--- config.mk ---
export PLATFORM = ihp-sg13g2
export DESIGN_NAME = sumador_secuencial
export DESIGN_NICKNAME = d
export VERILOG_FILES = /design/src/rtl/sumador_secuencial.sv
export SDC_FILE = /design/constraint.sdc
export NUM_CORES = 1
export LEC_CHECK = 0
export ABC_AREA = 1
export BUFFER_PORTS_ARGS = -buffer_cell sg13g2_buf_2
export CAP_MARGIN = 5
export CORE_MARGIN = 17
export CORE_UTILIZATION = 45
export DETAILED_ROUTE_END_ITERATION = 10
export GPL_TIMING_DRIVEN = 0
export PLACE_DENSITY = 0.67
export RECOVER_POWER = 50
export SLEW_MARGIN = 20
export SYNTH_ARGS = -nofsm -noshare
export SYNTH_HDL_FRONTEND = slang
export SYNTH_SLANG_ARGS = --single-unit
--- constraint.sdc ---
create_clock -name clk -period 4.7 [get_ports clk]
set_input_delay 0.235 -clock clk [delete_from_list [all_inputs] [get_ports clk]]
set_output_delay 0.235 -clock clk [all_outputs]
set_load 0.02 [all_outputs]
--- src/rtl/sumador_secuencial.sv ---
// sumador_secuencial: NBYTES*8-bit adder built from one shared 8-bit
// ripple-carry slice, one byte per clock (LSB first) with the carry kept
// in a register between bytes. start/ready/busy/done handshake.
// Optional feature: define SUM_SEQ_OVF_EN to add the signed-overflow
// output ovf.

// One 8-bit ripple-carry slice built from a chain of full adders.
module sumador_secuencial_slice #(
  parameter int PwrC = 0
) (
  input  logic [7:0] a,
  input  logic [7:0] b,
  input  logic       cin,
  output logic [7:0] sum,
  output logic       cout
);

  logic [8:0] c_s;

  // Annotation hook for power tooling; it adds no logic.
  if (PwrC != 0) begin : g_pwr_annot
  end

  // Ripple the carry through eight full-adder cells.
  always_comb begin
    c_s    = 9'd0;
    sum    = 8'd0;
    c_s[0] = cin;
    for (int i = 0; i < 8; i++) begin
      sum[i]     = a[i] ^ b[i] ^ c_s[i];
      c_s[i + 1] = (a[i] & b[i]) | (c_s[i] & (a[i] ^ b[i]));
    end
  end

  assign cout = c_s[8];

endmodule

module sumador_secuencial #(
  parameter int NBYTES = 4,
  parameter int PwrC   = 0
) (
  input  logic                  clk,
  input  logic                  reset,
  input  logic                  start,
  input  logic [8*NBYTES-1:0]   op_a,
  input  logic [8*NBYTES-1:0]   op_b,
  input  logic                  ci,
  output logic                  ready,
  output logic                  busy,
  output logic                  done,
  output logic [8*NBYTES-1:0]   s,
  output logic                  co
`ifdef SUM_SEQ_OVF_EN
  ,
  output logic                  ovf
`endif
);

  localparam int         W        = 8 * NBYTES;
  localparam logic [2:0] LAST_IDX = 3'(NBYTES - 1);

  typedef enum logic [1:0] {
    ST_IDLE = 2'd0,
    ST_ADD  = 2'd1,
    ST_DONE = 2'd2
  } state_e;

  state_e         state_q, state_d;
  logic [W-1:0]   a_q, a_d;
  logic [W-1:0]   b_q, b_d;
  logic [W-1:0]   s_q, s_d;
  logic [2:0]     idx_q, idx_d;
  logic           carry_q, carry_d;
  logic           co_q, co_d;
  logic           ready_q, ready_d;
  logic           busy_q, busy_d;
  logic           done_q, done_d;
`ifdef SUM_SEQ_OVF_EN
  logic           ovf_q, ovf_d;
`endif

  logic [7:0]     slice_a_s;
  logic [7:0]     slice_b_s;
  logic [7:0]     slice_sum_s;
  logic           slice_co_s;

  // Select the operand bytes addressed by the current byte index.
  always_comb begin
    slice_a_s = 8'd0;
    slice_b_s = 8'd0;
    for (int k = 0; k < NBYTES; k++) begin
      if (idx_q == 3'(k)) begin
        slice_a_s = a_q[8*k +: 8];
        slice_b_s = b_q[8*k +: 8];
      end else begin
        slice_a_s = slice_a_s;
        slice_b_s = slice_b_s;
      end
    end
  end

  sumador_secuencial_slice #(
    .PwrC (PwrC)
  ) u_slice (
    .a    (slice_a_s),
    .b    (slice_b_s),
    .cin  (carry_q),
    .sum  (slice_sum_s),
    .cout (slice_co_s)
  );

  // Next-state, datapath update and registered handshake outputs.
  always_comb begin
    state_d = state_q;
    a_d     = a_q;
    b_d     = b_q;
    s_d     = s_q;
    idx_d   = idx_q;
    carry_d = carry_q;
    co_d    = co_q;
`ifdef SUM_SEQ_OVF_EN
    ovf_d   = ovf_q;
`endif
    case (state_q)
      ST_IDLE, ST_DONE: begin
        // DONE also accepts, which gives back-to-back operation.
        if (start) begin
          a_d     = op_a;
          b_d     = op_b;
          carry_d = ci;
          idx_d   = 3'd0;
          state_d = ST_ADD;
        end else begin
          state_d = ST_IDLE;
        end
      end
      ST_ADD: begin
        for (int k = 0; k < NBYTES; k++) begin
          if (idx_q == 3'(k)) begin
            s_d[8*k +: 8] = slice_sum_s;
          end else begin
            s_d[8*k +: 8] = s_q[8*k +: 8];
          end
        end
        carry_d = slice_co_s;
        if (idx_q == LAST_IDX) begin
          // Index holds at the top byte; it is cleared on the next accept.
          co_d    = slice_co_s;
`ifdef SUM_SEQ_OVF_EN
          // Carry into bit 7 XOR carry out equals: operands agree in sign
          // and the sum sign differs.
          ovf_d   = (slice_a_s[7] == slice_b_s[7]) && (slice_sum_s[7] != slice_a_s[7]);
`endif
          state_d = ST_DONE;
        end else begin
          idx_d   = idx_q + 3'd1;
        end
      end
      default: begin
        state_d = ST_IDLE;
      end
    endcase
    ready_d = (state_d != ST_ADD);
    busy_d  = (state_d == ST_ADD);
    done_d  = (state_d == ST_DONE);
  end

  // State and datapath registers with synchronous reset.
  always_ff @(posedge clk) begin
    if (reset) begin
      state_q <= ST_IDLE;
      a_q     <= '0;
      b_q     <= '0;
      s_q     <= '0;
      idx_q   <= 3'd0;
      carry_q <= 1'b0;
      co_q    <= 1'b0;
      ready_q <= 1'b1;
      busy_q  <= 1'b0;
      done_q  <= 1'b0;
`ifdef SUM_SEQ_OVF_EN
      ovf_q   <= 1'b0;
`endif
    end else begin
      state_q <= state_d;
      a_q     <= a_d;
      b_q     <= b_d;
      s_q     <= s_d;
      idx_q   <= idx_d;
      carry_q <= carry_d;
      co_q    <= co_d;
      ready_q <= ready_d;
      busy_q  <= busy_d;
      done_q  <= done_d;
`ifdef SUM_SEQ_OVF_EN
      ovf_q   <= ovf_d;
`endif
    end
  end

  assign ready = ready_q;
  assign busy  = busy_q;
  assign done  = done_q;
  assign s     = s_q;
  assign co    = co_q;
`ifdef SUM_SEQ_OVF_EN
  assign ovf   = ovf_q;
`endif

endmodule

-- Word-level counts from Yosys, hierarchy flattened
Index checks and enable logic that the tools add are counted.
- flip-flop bits (word level): 106
- input port bits: 68
- output and inout port bits: 36
- $add $sub $neg: 1
- eq/ne operators: 10
- muxes and demuxes: 16
- bitwise gates (word level): 40
- reductions and logical operators: 11
- operators by type and width (operator ; number):
    2-to-1 mux 8 bit ; 8
    AND 1 bit ; 16
    XOR 1 bit ; 16
    AND reduction 2 bit ; 6
    OR 1 bit ; 8
    == test 3 x 2 -> 1 bit (second input constant) ; 2
    2-to-1 mux 3 bit ; 2
    one-hot mux 3 bit (2 select lines) ; 1
    == test 2 x 1 -> 1 bit (second input constant) ; 2
    == test 2 bit (second input constant) ; 2
    inequality test 2 bit (second input constant) ; 2
    one-hot mux 2 bit (2 select lines) ; 1
    adder 3 x 1 -> 3 bit (second input constant) ; 1
    == test 3 x 1 -> 1 bit (second input constant) ; 1
    logical NOT 3 bit ; 1
    AND reduction 3 bit ; 1
    logical NOT 2 bit ; 1
    2-to-1 mux 1 bit ; 2
    2-to-1 mux 2 bit ; 1
    inequality test 2 x 1 -> 1 bit (second input constant) ; 1
    one-hot mux 1 bit (2 select lines) ; 1
    nonzero test 2 bit ; 1
    OR reduction 2 bit ; 1

-- Depth between registers and ports, before layout
Gate-level depths: netlist of run 1.
- depth after elaboration: 23
- depth in mapped cells: 24

-- Cells and area by module
A second synthesis of run 1 with hierarchy kept.
- cell total of the unflattened synthesis: 559
- area, all modules: 8972.8 µm²
- by module, submodules not included (module ; times used ; cells an instance ; area an instance (µm²)):
    sumador_secuencial ; 1 ; 515 ; 8501.1
    sumador_secuencial_slice ; 1 ; 44 ; 471.7

-- Least setup slack after synthesis of run 1
Ideal clock, no wire load.
- kind: reg-to-reg
- from: register idx_q[2]
- to: register s_q[15], in the netlist s[15]
- setup time: 128 ps
- arrival time: 1524 ps
- required time: 4572 ps
- slack: 3047 ps
- cell stages (with the launch flop): 22
- path buffers: 1
- period minus slack after synthesis: 1653 ps
- path through: dfrbpq_1 -> buf_8 -> nor2_2 -> nand2_2 -> inv_4 -> nand2_1 -> nand2_1 -> nor2_2 -> xnor2_1 -> o21ai_1 -> nand2_1 -> nand2_2 -> nand2_2 -> nand2_2 -> nand2_2 -> nand2_2 -> nand2_2 -> nand2_2 -> nand2_2 -> nand2_2 -> xnor2_1 -> a21oi_1
- longest elaborated chain between the ends: 21
- elaborated cells on any way between the ends: 43
- ends and longest elaborated chain (item ; line ; text):
    from (decl) ; 73 ; logic [2:0] idx_q, idx_d;
    from (signal assigned) ; 190 ; idx_q <= idx_d;
    logical NOT 3 bit ; 93 ; if (idx_q == 3'(k)) begin
    2-to-1 mux 8 bit (4 in a row) ; 93 ;
    XOR 1 bit ; 31 ; c_s[i + 1] = (a[i] & b[i]) | (c_s[i] & (a[i] ^ b[i]));
    AND 1 bit ; 31 ;
    OR 1 bit ; 31 ;
    AND 1 bit ; 31 ;
    OR 1 bit ; 31 ;
    AND 1 bit ; 31 ;
    [... 2 more ...] ; - ;
    OR 1 bit ; 31 ;
    AND 1 bit ; 31 ;
    OR 1 bit ; 31 ;
    AND 1 bit ; 31 ;
    OR 1 bit ; 31 ;
    AND 1 bit ; 31 ;
    OR 1 bit ; 31 ;
    XOR 1 bit ; 30 ; sum[i] = a[i] ^ b[i] ^ c_s[i];
    to (signal assigned) ; 175 ; s_q <= '0;
    to (signal assigned) ; 189 ; s_q <= s_d;
    to (decl) ; 72 ; logic [W-1:0] s_q, s_d;
Several ways; a longest one is shown, not always the timed one.
A chain may end at the register's enable or synchronous reset.

-- Worst setup path in the final report of run 1
- from: register idx_q[0]
- to: register s_q[7], in the netlist s[7]
- longest elaborated chain between the ends: 21
- elaborated cells on any way between the ends: 43
- ends and longest elaborated chain (item ; line):
    logical NOT 3 bit ; 93, 140
    2-to-1 mux 8 bit (4 in a row) ; 93
    XOR 1 bit ; 31
    AND 1 bit ; 31
    OR 1 bit ; 31
    AND 1 bit ; 31
    OR 1 bit ; 31
    AND 1 bit ; 31
    [... 2 more ...] ; -
    OR 1 bit ; 31
    AND 1 bit ; 31
    OR 1 bit ; 31
    AND 1 bit ; 31
    OR 1 bit ; 31
    AND 1 bit ; 31
    OR 1 bit ; 31
    XOR 1 bit ; 30
Several ways; a longest one is shown, not always the timed one.

==> summary.txt, run 1 <==
Global routing
  – GRT Overall Usage: 9.10%
  – Initial antenna violation count: 0
  – First-pass GRT wire length: 30900 µm
  – Maximum number of pins on one net before global-route repair: 17
  – Vias in the first global route: 4499
  – Total grt overflow: 0

Clocking
  – Clk Tree Root Cell: buf_8
  – Setup Buffers After CTS: 0
  – Sink Count: 104
  – Post-CTS Resized: 0
  – CTS tree: done
  – Worst-skew pair later-pin latency: 290 ps
  – CTS max path bufs: 2
  – Total CTS buffers: 17
  – Hold_buf cts: 0
  – H-tree levels: 4
  – Clock slew at reported path FFs: 30 ps

Floorplan
  – N_taps: 0
  – Starting Density: 46.7%
  – Die footprint: 30500 µm²
  – Chip Height: 175 µm
  – IO Pins: 104
  – Core Area: 19100 µm²
  – # rows: 36
  – Die W: 175 µm

Timing
  – Final Setup Violations: 0
  – Fin. max-slew vios: 0
  – Max-fanout violation count: 1
  – Fmax: 418 MHz
  – Final TNS setup: 0 ps
  – PnR worst setup slack: 2310 ps
  – Slew @ Worst Pin: 339 ps
  – Final Cycle Share: 50.9%
  – Slew HR: 86.5%
  – Skew final: 3.26 ps
  – Final Hold Fails: 0
  – Tmin final: 2390 ps
  – RSZ-0062 raised after global routing: false

Routing
  – Initial DRC count: 199
  – Vias per cell: 5.33
  – Drt wl/cell: 24.8 µm
  – DRC: 0
  – Drt total wl: 20200 µm
  – Metal3 WL: 8360 µm
  – Routed wl Metal4: 626 µm
  – Metal2 WL: 11200 µm
  – ANT nets after route: 0
  – Pre-Repair DR Iteration Count: 4
  – Vias: 4336

Min path
  – Worst Hold Class: in2reg

Pwr
  – Peak supply drop: 2550 µV
  – Leak: 527 nW
  – Total power: 2.27 mW
  – PD cells: 196 nW/µm²

Placed design
  – GP Congestion: 0.509
  – Post-Place Worst Slack: 2320 ps
  – Port Buffer Count: 102
  – DP HPWL: 16400 µm

Yosys
  – Ys flop type: dfrbpq_1
  – Area contributors post-synth: dfrbpq_1, o21ai_1, a21oi_1
  – Post-Syn Instances: 548
  – Cell type with the largest total area after synthesis: dfrbpq_1
  – Cell variety after synth: 23
  – Post-synthesis sequential area ratio: 57.2%
  – Synth top cells by count: dfrbpq_1, o21ai_1, a21oi_1
  – Flops & latches, synth: 104
  – Mean Syn Cell Area: 16.2 µm²
  – Synth Warn #: 1
  – Area share of the leading cell type in the synthesized netlist: 57.2%
  – Mapped Area: 8900 µm²

Worst setup path
  – Most frequent cell on the critical path: nand2_2
  – Crit-path max cell delay: 200 ps
  – Slowest-stage cell, CP: buf_1
  – CP Cell Sequence: buf_8 -> buf_1 -> nand2_2 -> nor2_2 -> buf_4 -> buf_1 -> buf_1 -> buf_1 -> a22oi_1 -> nand2_1 -> xor2_1 -> nand2_2 -> nand2_2 -> nand2_2 -> nand2_2 -> nand2_2 -> nand2_2 -> xnor2_1 -> a21oi_1
  – Max FO, Critical Path: 8
  – Crit Path Class: reg2reg
  – Startpoint Class: flop
  – Critical path required time: 4860 ps
  – Crit path capture type: flop
  – Crit path DAT: 2560 ps
  – CP bufs+invs: 6
  – Crit path max-delay family: buffers and inverters

Final layout
  – Final nets: 876
  – Area growth syn-to-layout: 29.9%
  – Fillers: 1062
  – Ratio of cells with drive above 1 in the final layout: 13.1%
  – Diodes inserted: 0

Status
  – Failing checks: max-fanout violations
  – Outcome: complete, but fails checks

Job
  – Max Cap Violations: 0
==> registers in the layout (all words and copies together), names as in the netlist <==
name     cells
state_q      2
a_q         32
idx_q        3
co           1
carry_q      1
b_q         32
s           32
ready        1
==> worst register-to-register path, delay by kind of cell, from the launching register on <==
family                    cells  stage delay, ps
AOI/OAI and AO/OA             2             240
xor gates and xnor gates      2             370
DFF                           1             190
and+or+nand+nor               9             590
buffers and inverters         6             860
==> per-layer routing <==
layer | part of all wire (%) | track usage [%] | vias up
Metal2 | 55 | 24.0 | 1922
Metal5 | 0 | 0 | -
Metal1 | - | - | 2334
Metal4 | 3.1 | 0 | 0
Metal3 | 41 | 13.6 | 80
==> power breakdown <==
group          switching, mW  total (mW)  internal [mW]
sequential            0.0192        1.29           1.27
combinational          0.142       0.213         0.0706
clock                  0.255       0.770          0.514
total                  0.417        2.27           1.85
==> stage by stage <==
stage          utilization, %  cells  hold WS [ps]  cell area, µm²
6_report                 60.6    814           142           11600
5_1_grt                  60.6    814           108           11600
4_1_cts                  61.0    814           127           11600
3_5_place_dp             56.8    789           279           10800
3_3_place_gp             55.5    753           276           10600
2_1_floorplan               -    651           266            9650
==> worst paths after layout <==
path             from  endpoint  slack [ps]  depth (start not counted)
min reg2reg   a_q[17]   a_q[17]         290                          2
max reg2reg  idx_q[0]      s[7]        2310                         19
max          idx_q[0]      s[7]        2310                         19
min             reset  idx_q[1]         140                          2
==> cell type report <==
cell class              count  area [µm²]  share of cell area [%]
plain buffers              38         336                    2.90
clock buffers              17         749                    6.48
clock inverters             8        43.5                   0.377
inverters                  75         419                    3.62
multi-input cells         330        3050                    26.3
flip-flops and latches    104        5090                    44.1
tie cells                 104         755                    6.53
repair buffers            138        1120                    9.70
==> cells in the final DEF (no fill, tap or decap), types with 9 or more instances in the layout <==
cell      Yosys  final
buf_1        32    104
o21ai_1     104    104
dfrbpq_1    104    104
tiehi         1    104
a21oi_1     101    101
inv_1        73     81
buf_2         2     68
nand2_1      43     43
a22oi_1      21     21
buf_16        0     16
nor2_1       13     13
nand2_2      12     12
nand3_1      12     12
xnor2_1       9      9
==> kinds of logic after synthesis <==
| group | count (synthesis) | synth area share [%] |
|---|---|---|
| and+or+nand+nor | 89 | 8.32 |
| AOI/OAI and AO/OA | 226 | 23.4 |
| xor gates and xnor gates | 15 | 2.45 |
| other | 1 | 0.0815 |
| DFF | 104 | 57.2 |
| buffers and inverters | 113 | 8.48 |
(Power assumes the default switching activity.)
==> run 2: changes to the inputs <==
==> constraint.sdc (replaced) <==
create_clock -name clk -period 2.3 [get_ports clk]
set_input_delay 0.115 -clock clk [delete_from_list [all_inputs] [get_ports clk]]
set_output_delay 0.115 -clock clk [all_outputs]
set_load 0.02 [all_outputs]
==> summary.txt, run 2 (synthesis gave the netlist of run 1 again) <==
Floorplan
  – Core Area: 19100 µm² (unchanged)
  – Die footprint: 30500 µm² (unchanged)
  – IO Pins: 104 (unchanged)
  – # rows: 36 (unchanged)
  – Starting Density: 46.7% (unchanged)
  – N_taps: 0 (unchanged)
  – Chip Height: 175 µm (unchanged)
  – Die W: 175 µm (unchanged)

Routing
  – Metal2 WL: 11500 µm (was 11200 µm)
  – Routed wl Metal4: 383 µm (was 626 µm)
  – Metal3 WL: 8460 µm (was 8360 µm)
  – DR top layer: Metal4 (unchanged)
  – ANT nets after route: 0 (unchanged)
  – Pre-Repair DR Iteration Count: 4 (unchanged)
  – DRC: 0 (unchanged)
  – Drt wl/cell: 24.8 µm (about the same)
  – Vias: 4387 (was 4336)
  – Initial DRC count: 186 (was 199)
  – Vias per cell: 5.36 (was 5.33)
  – Drt total wl: 20300 µm (was 20200 µm)

Min path
  – Worst Hold Depth: 2 (unchanged)
  – Worst Hold Class: in2reg (unchanged)

Timing
  – Fmax: 481 MHz (was 418 MHz)
  – Slew @ Worst Pin: 352 ps (was 339 ps)
  – Tmin final: 2080 ps (was 2390 ps)
  – Fin. max-slew vios: 0 (unchanged)
  – PnR worst setup slack: 222 ps (was 2310 ps)
  – Slew HR: 86.0% (was 86.5%)
  – Final Hold Fails: 0 (unchanged)
  – Max-fanout violation count: 1 (unchanged)
  – RSZ-0062 raised after global routing: false (unchanged)
  – Final Cycle Share: 90.4% (was 50.9%)
  – Skew final: 8.79 ps (was 3.26 ps)
  – Final Setup Violations: 0 (unchanged)

Placed design
  – DP HPWL: 16400 µm (unchanged)
  – Port Buffer Count: 102 (unchanged)
  – GP Congestion: 0.509 (unchanged)
  – Placed standard-cell area: 10800 µm² (unchanged)
  – Post-Place Worst Slack: -83.6 ps (was 2320 ps)

Global routing
  – Vias in the first global route: 4501 (was 4499)
  – Total grt overflow: 0 (unchanged)
  – Maximum number of pins on one net before global-route repair: 17 (unchanged)
  – First-pass GRT wire length: 30900 µm (about the same)
  – Initial antenna violation count: 0 (unchanged)
  – GRT Overall Usage: 9.10% (unchanged)

Worst setup path
  – Crit path DAT: 2250 ps (was 2560 ps)
  – Most frequent cell on the critical path: nand2_2 (unchanged)
  – Crit Path Class: reg2reg (unchanged)
  – Max FO, Critical Path: 8 (unchanged)
  – Crit-path max cell delay: 190 ps (was 200 ps)
  – Slowest-stage cell, CP: dfrbpq_1 (was buf_1)
  – Crit path capture type: flop (unchanged)
  – R2R depth: 26 (was 19)
  – Startpoint Class: flop (unchanged)
  – Critical path required time: 2470 ps (was 4860 ps)

Clocking
  – CTS tree: done (unchanged)
  – H-tree levels: 4 (unchanged)
  – Clk Tree Root Cell: buf_8 (unchanged)
  – Sink Count: 104 (unchanged)
  – CTS max path bufs: 2 (unchanged)
  – Clock slew at reported path FFs: 30 ps (about the same)
  – Worst-skew pair later-pin latency: 300 ps (was 290 ps)
  – Total CTS buffers: 17 (unchanged)

Final layout
  – Area growth syn-to-layout: 30.8% (was 29.9%)
  – Diodes inserted: 0 (unchanged)
  – Final nets: 881 (was 876)
  – Ratio of cells with drive above 1 in the final layout: 13.9% (was 13.1%)
  – Most frequent cells in the layout: o21ai_1, dfrbpq_1, tiehi, buf_1, a21oi_1 (was buf_1, o21ai_1, dfrbpq_1, tiehi, a21oi_1)
  – Final instance area: 11600 µm² (about the same)

Pwr
  – Peak supply drop: 5290 µV (was 2550 µV)
  – PD cells: 399 nW/µm² (was 196 nW/µm²)
  – Leak: 523 nW (was 527 nW)

Status
  – Outcome: complete, but fails checks (unchanged)
  – Failing checks: max-fanout violations (unchanged)

Job
  – Max Cap Violations: 0 (unchanged)
[run 2: cell types whose count changed in the layout (fill, tap and decap cells not counted), sizes merged]
cell	previous run	this run
buf	193	196
dlygate4sd3	0	2
[run 2: final cells by class]
cell class	instances	area (µm²)
timing repair buffer	143	1200
clock buffer	17	749
sequential	104	5090
tie	104	755
multi-input combinational	330	3050
fill	1058	7430
clock inverter	8	43.5
inverter	75	419
buffer	38	336
[run 2: critical path, delay by kind of cell (launching register included)]
kind / cells / cell delay (ps)
simple gates: 19 / 1070
buf+inv: 4 / 390
compound gates: 3 / 310
flops: 1 / 190
[run 2: where the power goes]
part	total (mW)	internal [mW]	switching [mW]
clock network	1.57	1.05	0.522
registers	2.63	2.59	0.0391
logic	0.448	0.152	0.296
total	4.65	3.79	0.857
[run 2: routing by layer]
layer | up-vias | GRT usage [%]
Metal2 | 1981 | 24.0
Metal1 | 2343 | -
Metal3 | 63 | 13.6
Metal5 | - | 0
Metal4 | 0 | 0
[run 2: final timing paths]
path	slack, ps	start	to
worst min register to register	290	a_q[17]	a_q[17]
worst max register to register	220	idx_q[0]	carry_q
worst max-delay path	220	idx_q[0]	carry_q
worst min-delay path	20	reset	idx_q[1]
[run 2: metrics by stage]
stage	setup TNS, ps	hold WS [ps]	std cells	utilization (%)	power [mW]
2_1_floorplan	0	256	651	-	2.90
3_3_place_gp	0	276	753	55.5	3.06
3_5_place_dp	-360	279	789	56.8	3.09
4_1_cts	0	6.97	815	61.0	4.67
5_1_grt	0	8.99	819	61.1	4.80
6_report	0	21.7	819	61.1	4.65
[run 2: timing repair]
action | in CTS | in global routing
setup buffers | 1 | 2
gates resized for setup | 2 | 6
pin swaps | 1 | 4
hold buffers | 0 | 2
endpoints found under the hold margin | 0 | 2
setup endpoints to repair | 10 | 12
==> run 3: changes to the inputs <==
--- a/config.mk
+++ b/config.mk
@@ -5,14 +5,13 @@
 export SDC_FILE = /design/constraint.sdc
 export NUM_CORES = 1
 export LEC_CHECK = 0
-export ABC_AREA = 1
 export BUFFER_PORTS_ARGS = -buffer_cell sg13g2_buf_2
 export CAP_MARGIN = 5
 export CORE_MARGIN = 17
 export CORE_UTILIZATION = 45
 export DETAILED_ROUTE_END_ITERATION = 10
 export GPL_TIMING_DRIVEN = 0
-export PLACE_DENSITY = 0.67
+export PLACE_DENSITY = 0.66
 export RECOVER_POWER = 50
 export SLEW_MARGIN = 20
 export SYNTH_ARGS = -nofsm -noshare
==> summary.txt, run 3 <==
Worst setup path
  – Startpoint Class: flop (unchanged)
  – Register-to-register setup slack: 210 ps (was 220 ps)
  – Critical path endpoint: s[23] (was carry_q)
  – Crit path capture type: flop (unchanged)
  – Worst R2R End: s[23] (was carry_q)
  – Reg2reg start: idx_q[1] (was idx_q[0])
  – Critical path required time: 2470 ps (about the same)
  – Crit path DAT: 2260 ps (was 2250 ps)
  – Crit Path Class: reg2reg (unchanged)
  – Max FO, Critical Path: 8 (unchanged)
  – R2R depth: 12 (was 26)
  – Setup crit start: idx_q[1] (was idx_q[0])

Yosys
  – Cell type with the largest total area after synthesis: dfrbpq_1 (unchanged)
  – Cell variety after synth: 30 (was 23)
  – Synth Warn #: 1 (unchanged)
  – Post-synthesis sequential area ratio: 53.9% (was 57.2%)
  – Ys flop type: dfrbpq_1 (unchanged)
  – Area share of the leading cell type in the synthesized netlist: 53.9% (was 57.2%)
  – Mean Syn Cell Area: 16.8 µm² (was 16.2 µm²)
  – Top-count cell post-synth: nand2_1
  – Flops & latches, synth: 104 (unchanged)
  – Mapped Area: 9450 µm² (was 8900 µm²)
  – Area contributors post-synth: dfrbpq_1, nand2_1, a21oi_1 (was dfrbpq_1, o21ai_1, a21oi_1)
  – Post-Syn Instances: 564 (was 548)
  – Synth top cells by count: nand2_1, dfrbpq_1, a21oi_1 (was dfrbpq_1, o21ai_1, a21oi_1)

Final layout
  – Final nets: 948 (was 881)
  – Commonest non-fill, non-tap cell in the layout: nand2_1
  – Area growth syn-to-layout: 37.8% (was 30.8%)
  – Most frequent cells in the layout: nand2_1, buf_1, dfrbpq_1, tiehi, a21oi_1 (was o21ai_1, dfrbpq_1, tiehi, buf_1, a21oi_1)
  – Final Non-Filler Cells: 886 (was 819)
  – Ratio of cells with drive above 1 in the final layout: 10.3% (was 13.9%)
  – Diodes inserted: 0 (unchanged)

Clocking
  – Clock slew at reported path FFs: 30 ps (about the same)
  – CTS tree: done (unchanged)
  – Worst-skew pair later-pin latency: 300 ps (about the same)
  – CTS max path bufs: 2 (unchanged)
  – Sink Count: 104 (unchanged)
  – Total CTS buffers: 17 (unchanged)
  – Clk Tree Root Cell: buf_8 (unchanged)
  – H-tree levels: 4 (unchanged)

Routing
  – Drt total wl: 22200 µm (was 20300 µm)
  – Initial DRC count: 268 (was 186)
  – Vias per cell: 5.40 (was 5.36)
  – ANT nets after route: 0 (unchanged)
  – DRC: 0 (unchanged)
  – Pre-Repair DR Iteration Count: 4 (unchanged)
  – Vias: 4781 (was 4387)
  – Drt wl/cell: 25.1 µm (was 24.8 µm)

Floorplan
  – Core Area: 20200 µm² (was 19100 µm²)
  – Die W: 179 µm (was 175 µm)
  – Chip Height: 179 µm (was 175 µm)
  – IO Pins: 104 (unchanged)
  – Starting Density: 46.8% (was 46.7%)
  – Die footprint: 32000 µm² (was 30500 µm²)
  – # rows: 37 (was 36)
  – N_taps: 0 (unchanged)

Pwr
  – Leak: 524 nW (was 523 nW)
  – Peak supply drop: 6120 µV (was 5290 µV)
  – Total power: 4.63 mW (was 4.65 mW)
  – PD cells: 356 nW/µm² (was 399 nW/µm²)

Min path
  – Worst Hold Depth: 3 (was 2)
  – Worst Hold Class: in2reg (unchanged)

Timing
  – Skew final: 6.50 ps (was 8.79 ps)
  – Slew @ Worst Pin: 310 ps (was 352 ps)
  – Fin. max-slew vios: 0 (unchanged)
  – Final TNS setup: 0 ps (unchanged)
  – Final Hold Fails: 0 (unchanged)
  – Max-fanout violation count: 1 (unchanged)
  – Slew HR: 87.6% (was 86.0%)
  – Tmin final: 2090 ps (was 2080 ps)
  – Final Setup Violations: 0 (unchanged)
  – RSZ-0062 raised after global routing: false (unchanged)
  – Fmax: 478 MHz (was 481 MHz)
  – Final Cycle Share: 90.9% (was 90.4%)

Global routing
  – GRT Overall Usage: 9.70% (was 9.10%)
  – Total grt overflow: 0 (unchanged)
  – Vias in the first global route: 5073 (was 4501)
  – Maximum number of pins on one net before global-route repair: 17 (unchanged)
  – First-pass GRT wire length: 34500 µm (was 30900 µm)
  – Initial antenna violation count: 0 (unchanged)

Job
  – Max Cap Violations: 0 (unchanged)

Status
  – Outcome: complete, but fails checks (unchanged)
  – Failing checks: max-fanout violations (unchanged)

Placed design
  – Port Buffer Count: 102 (unchanged)
  – DP HPWL: 17000 µm (was 16400 µm)
  – Placed insts: 805 (was 789)
  – GP Congestion: 0.510 (was 0.509)
==> run 3: cell count changes in the layout (fill, tap and decap cells not counted), sizes merged, moves of 3 or more <==
| cell | before | now |
|---|---|---|
| nand2b | 0 | 6 |
| nand3 | 12 | 9 |
| a22oi | 21 | 1 |
| o21ai | 104 | 26 |
| dlygate4sd3 | 2 | 55 |
| nor2 | 16 | 27 |
| or2 | 1 | 4 |
| nand2 | 55 | 187 |
| mux4 | 0 | 16 |
| nor3 | 2 | 5 |
| mux2 | 0 | 5 |
| inv | 83 | 15 |
==> run 3: what timing repair did <==
| action | 4_1_cts | 5_1_grt |
|---|---|---|
| setup buffers | 0 | 1 |
| hold buffers | 54 | 1 |
| hold endpoints to repair | 54 | 1 |
| gates resized for setup | 0 | 2 |
| endpoints found under the setup margin | 0 | 9 |
==> run 3: worst min-delay path by stage <==
stage | from | to
2_1_floorplan | op_a[0] | a_q[0]
3_3_place_gp | s[12] | s[12]
3_5_place_dp | s[12] | s[12]
4_1_cts | op_b[30] | b_q[30]
5_1_grt | op_b[30] | b_q[30]
6_report | op_b[24] | b_q[24]
==> run 3: cell families (layout without fill, tap and decap cells) <==
| kind of cell | after synthesis | count (layout) | synth area share (%) |
|---|---|---|---|
| xor gates and xnor gates | 11 | 11 | 1.69 |
| other | 1 | 104 | 0.0768 |
| AOI/OAI and AO/OA | 130 | 130 | 12.7 |
| buffers and inverters | 47 | 266 | 4.15 |
| DFF | 104 | 104 | 53.9 |
| muxes | 21 | 21 | 7.41 |
| and+or+nand+nor | 250 | 250 | 20.1 |
==> run 3: per-stage QoR <==
step	instance area (µm²)	utilization (%)	worst slack (ps)	hold WS, ps
after CTS	13100	64.6	64.6	3.46
after detailed placement	11400	56.3	73.9	284
after global placement	11100	55.1	544	276
after floorplan	10200	-	860	221
final	13000	64.5	210	6.65
after global routing	13000	64.5	87.7	0.878
==> run 3: critical path: stages, from the launching register on <==
cell and delay (ps):
dfrbpq_1 240, buf_4 140, buf_2 170, buf_2 160, buf_1 220, mux4_1 260, o21ai_1 130, inv_1 80
nand2_1 60, o21ai_1 170, xnor2_1 130, buf_2 120, a21oi_1 80
==> run 3: area by class of cell <==
type	count	area [µm²]
buffer	40	354
clock buffer	17	749
clock inverter	8	43.5
fill	1050	7180
inverter	7	38.1
multi-input combinational	412	3960
sequential	104	5090
tie	104	755
timing repair buffer	194	2030
==> run 3: routing by layer <==
layer | wire length [µm] | track usage (%) | vias up
Metal3 | 8950 | 14.1 | 91
Metal5 | 17 | 0 | -
Metal4 | 662 | 0.197 | 2
Metal2 | 12600 | 25.8 | 2163
Metal1 | - | - | 2525
==> run 3: where the power goes <==
group / internal (mW) / switching (mW)
clock network: 1.05 / 0.534
registers: 2.55 / 0.0288
logic: 0.218 / 0.251
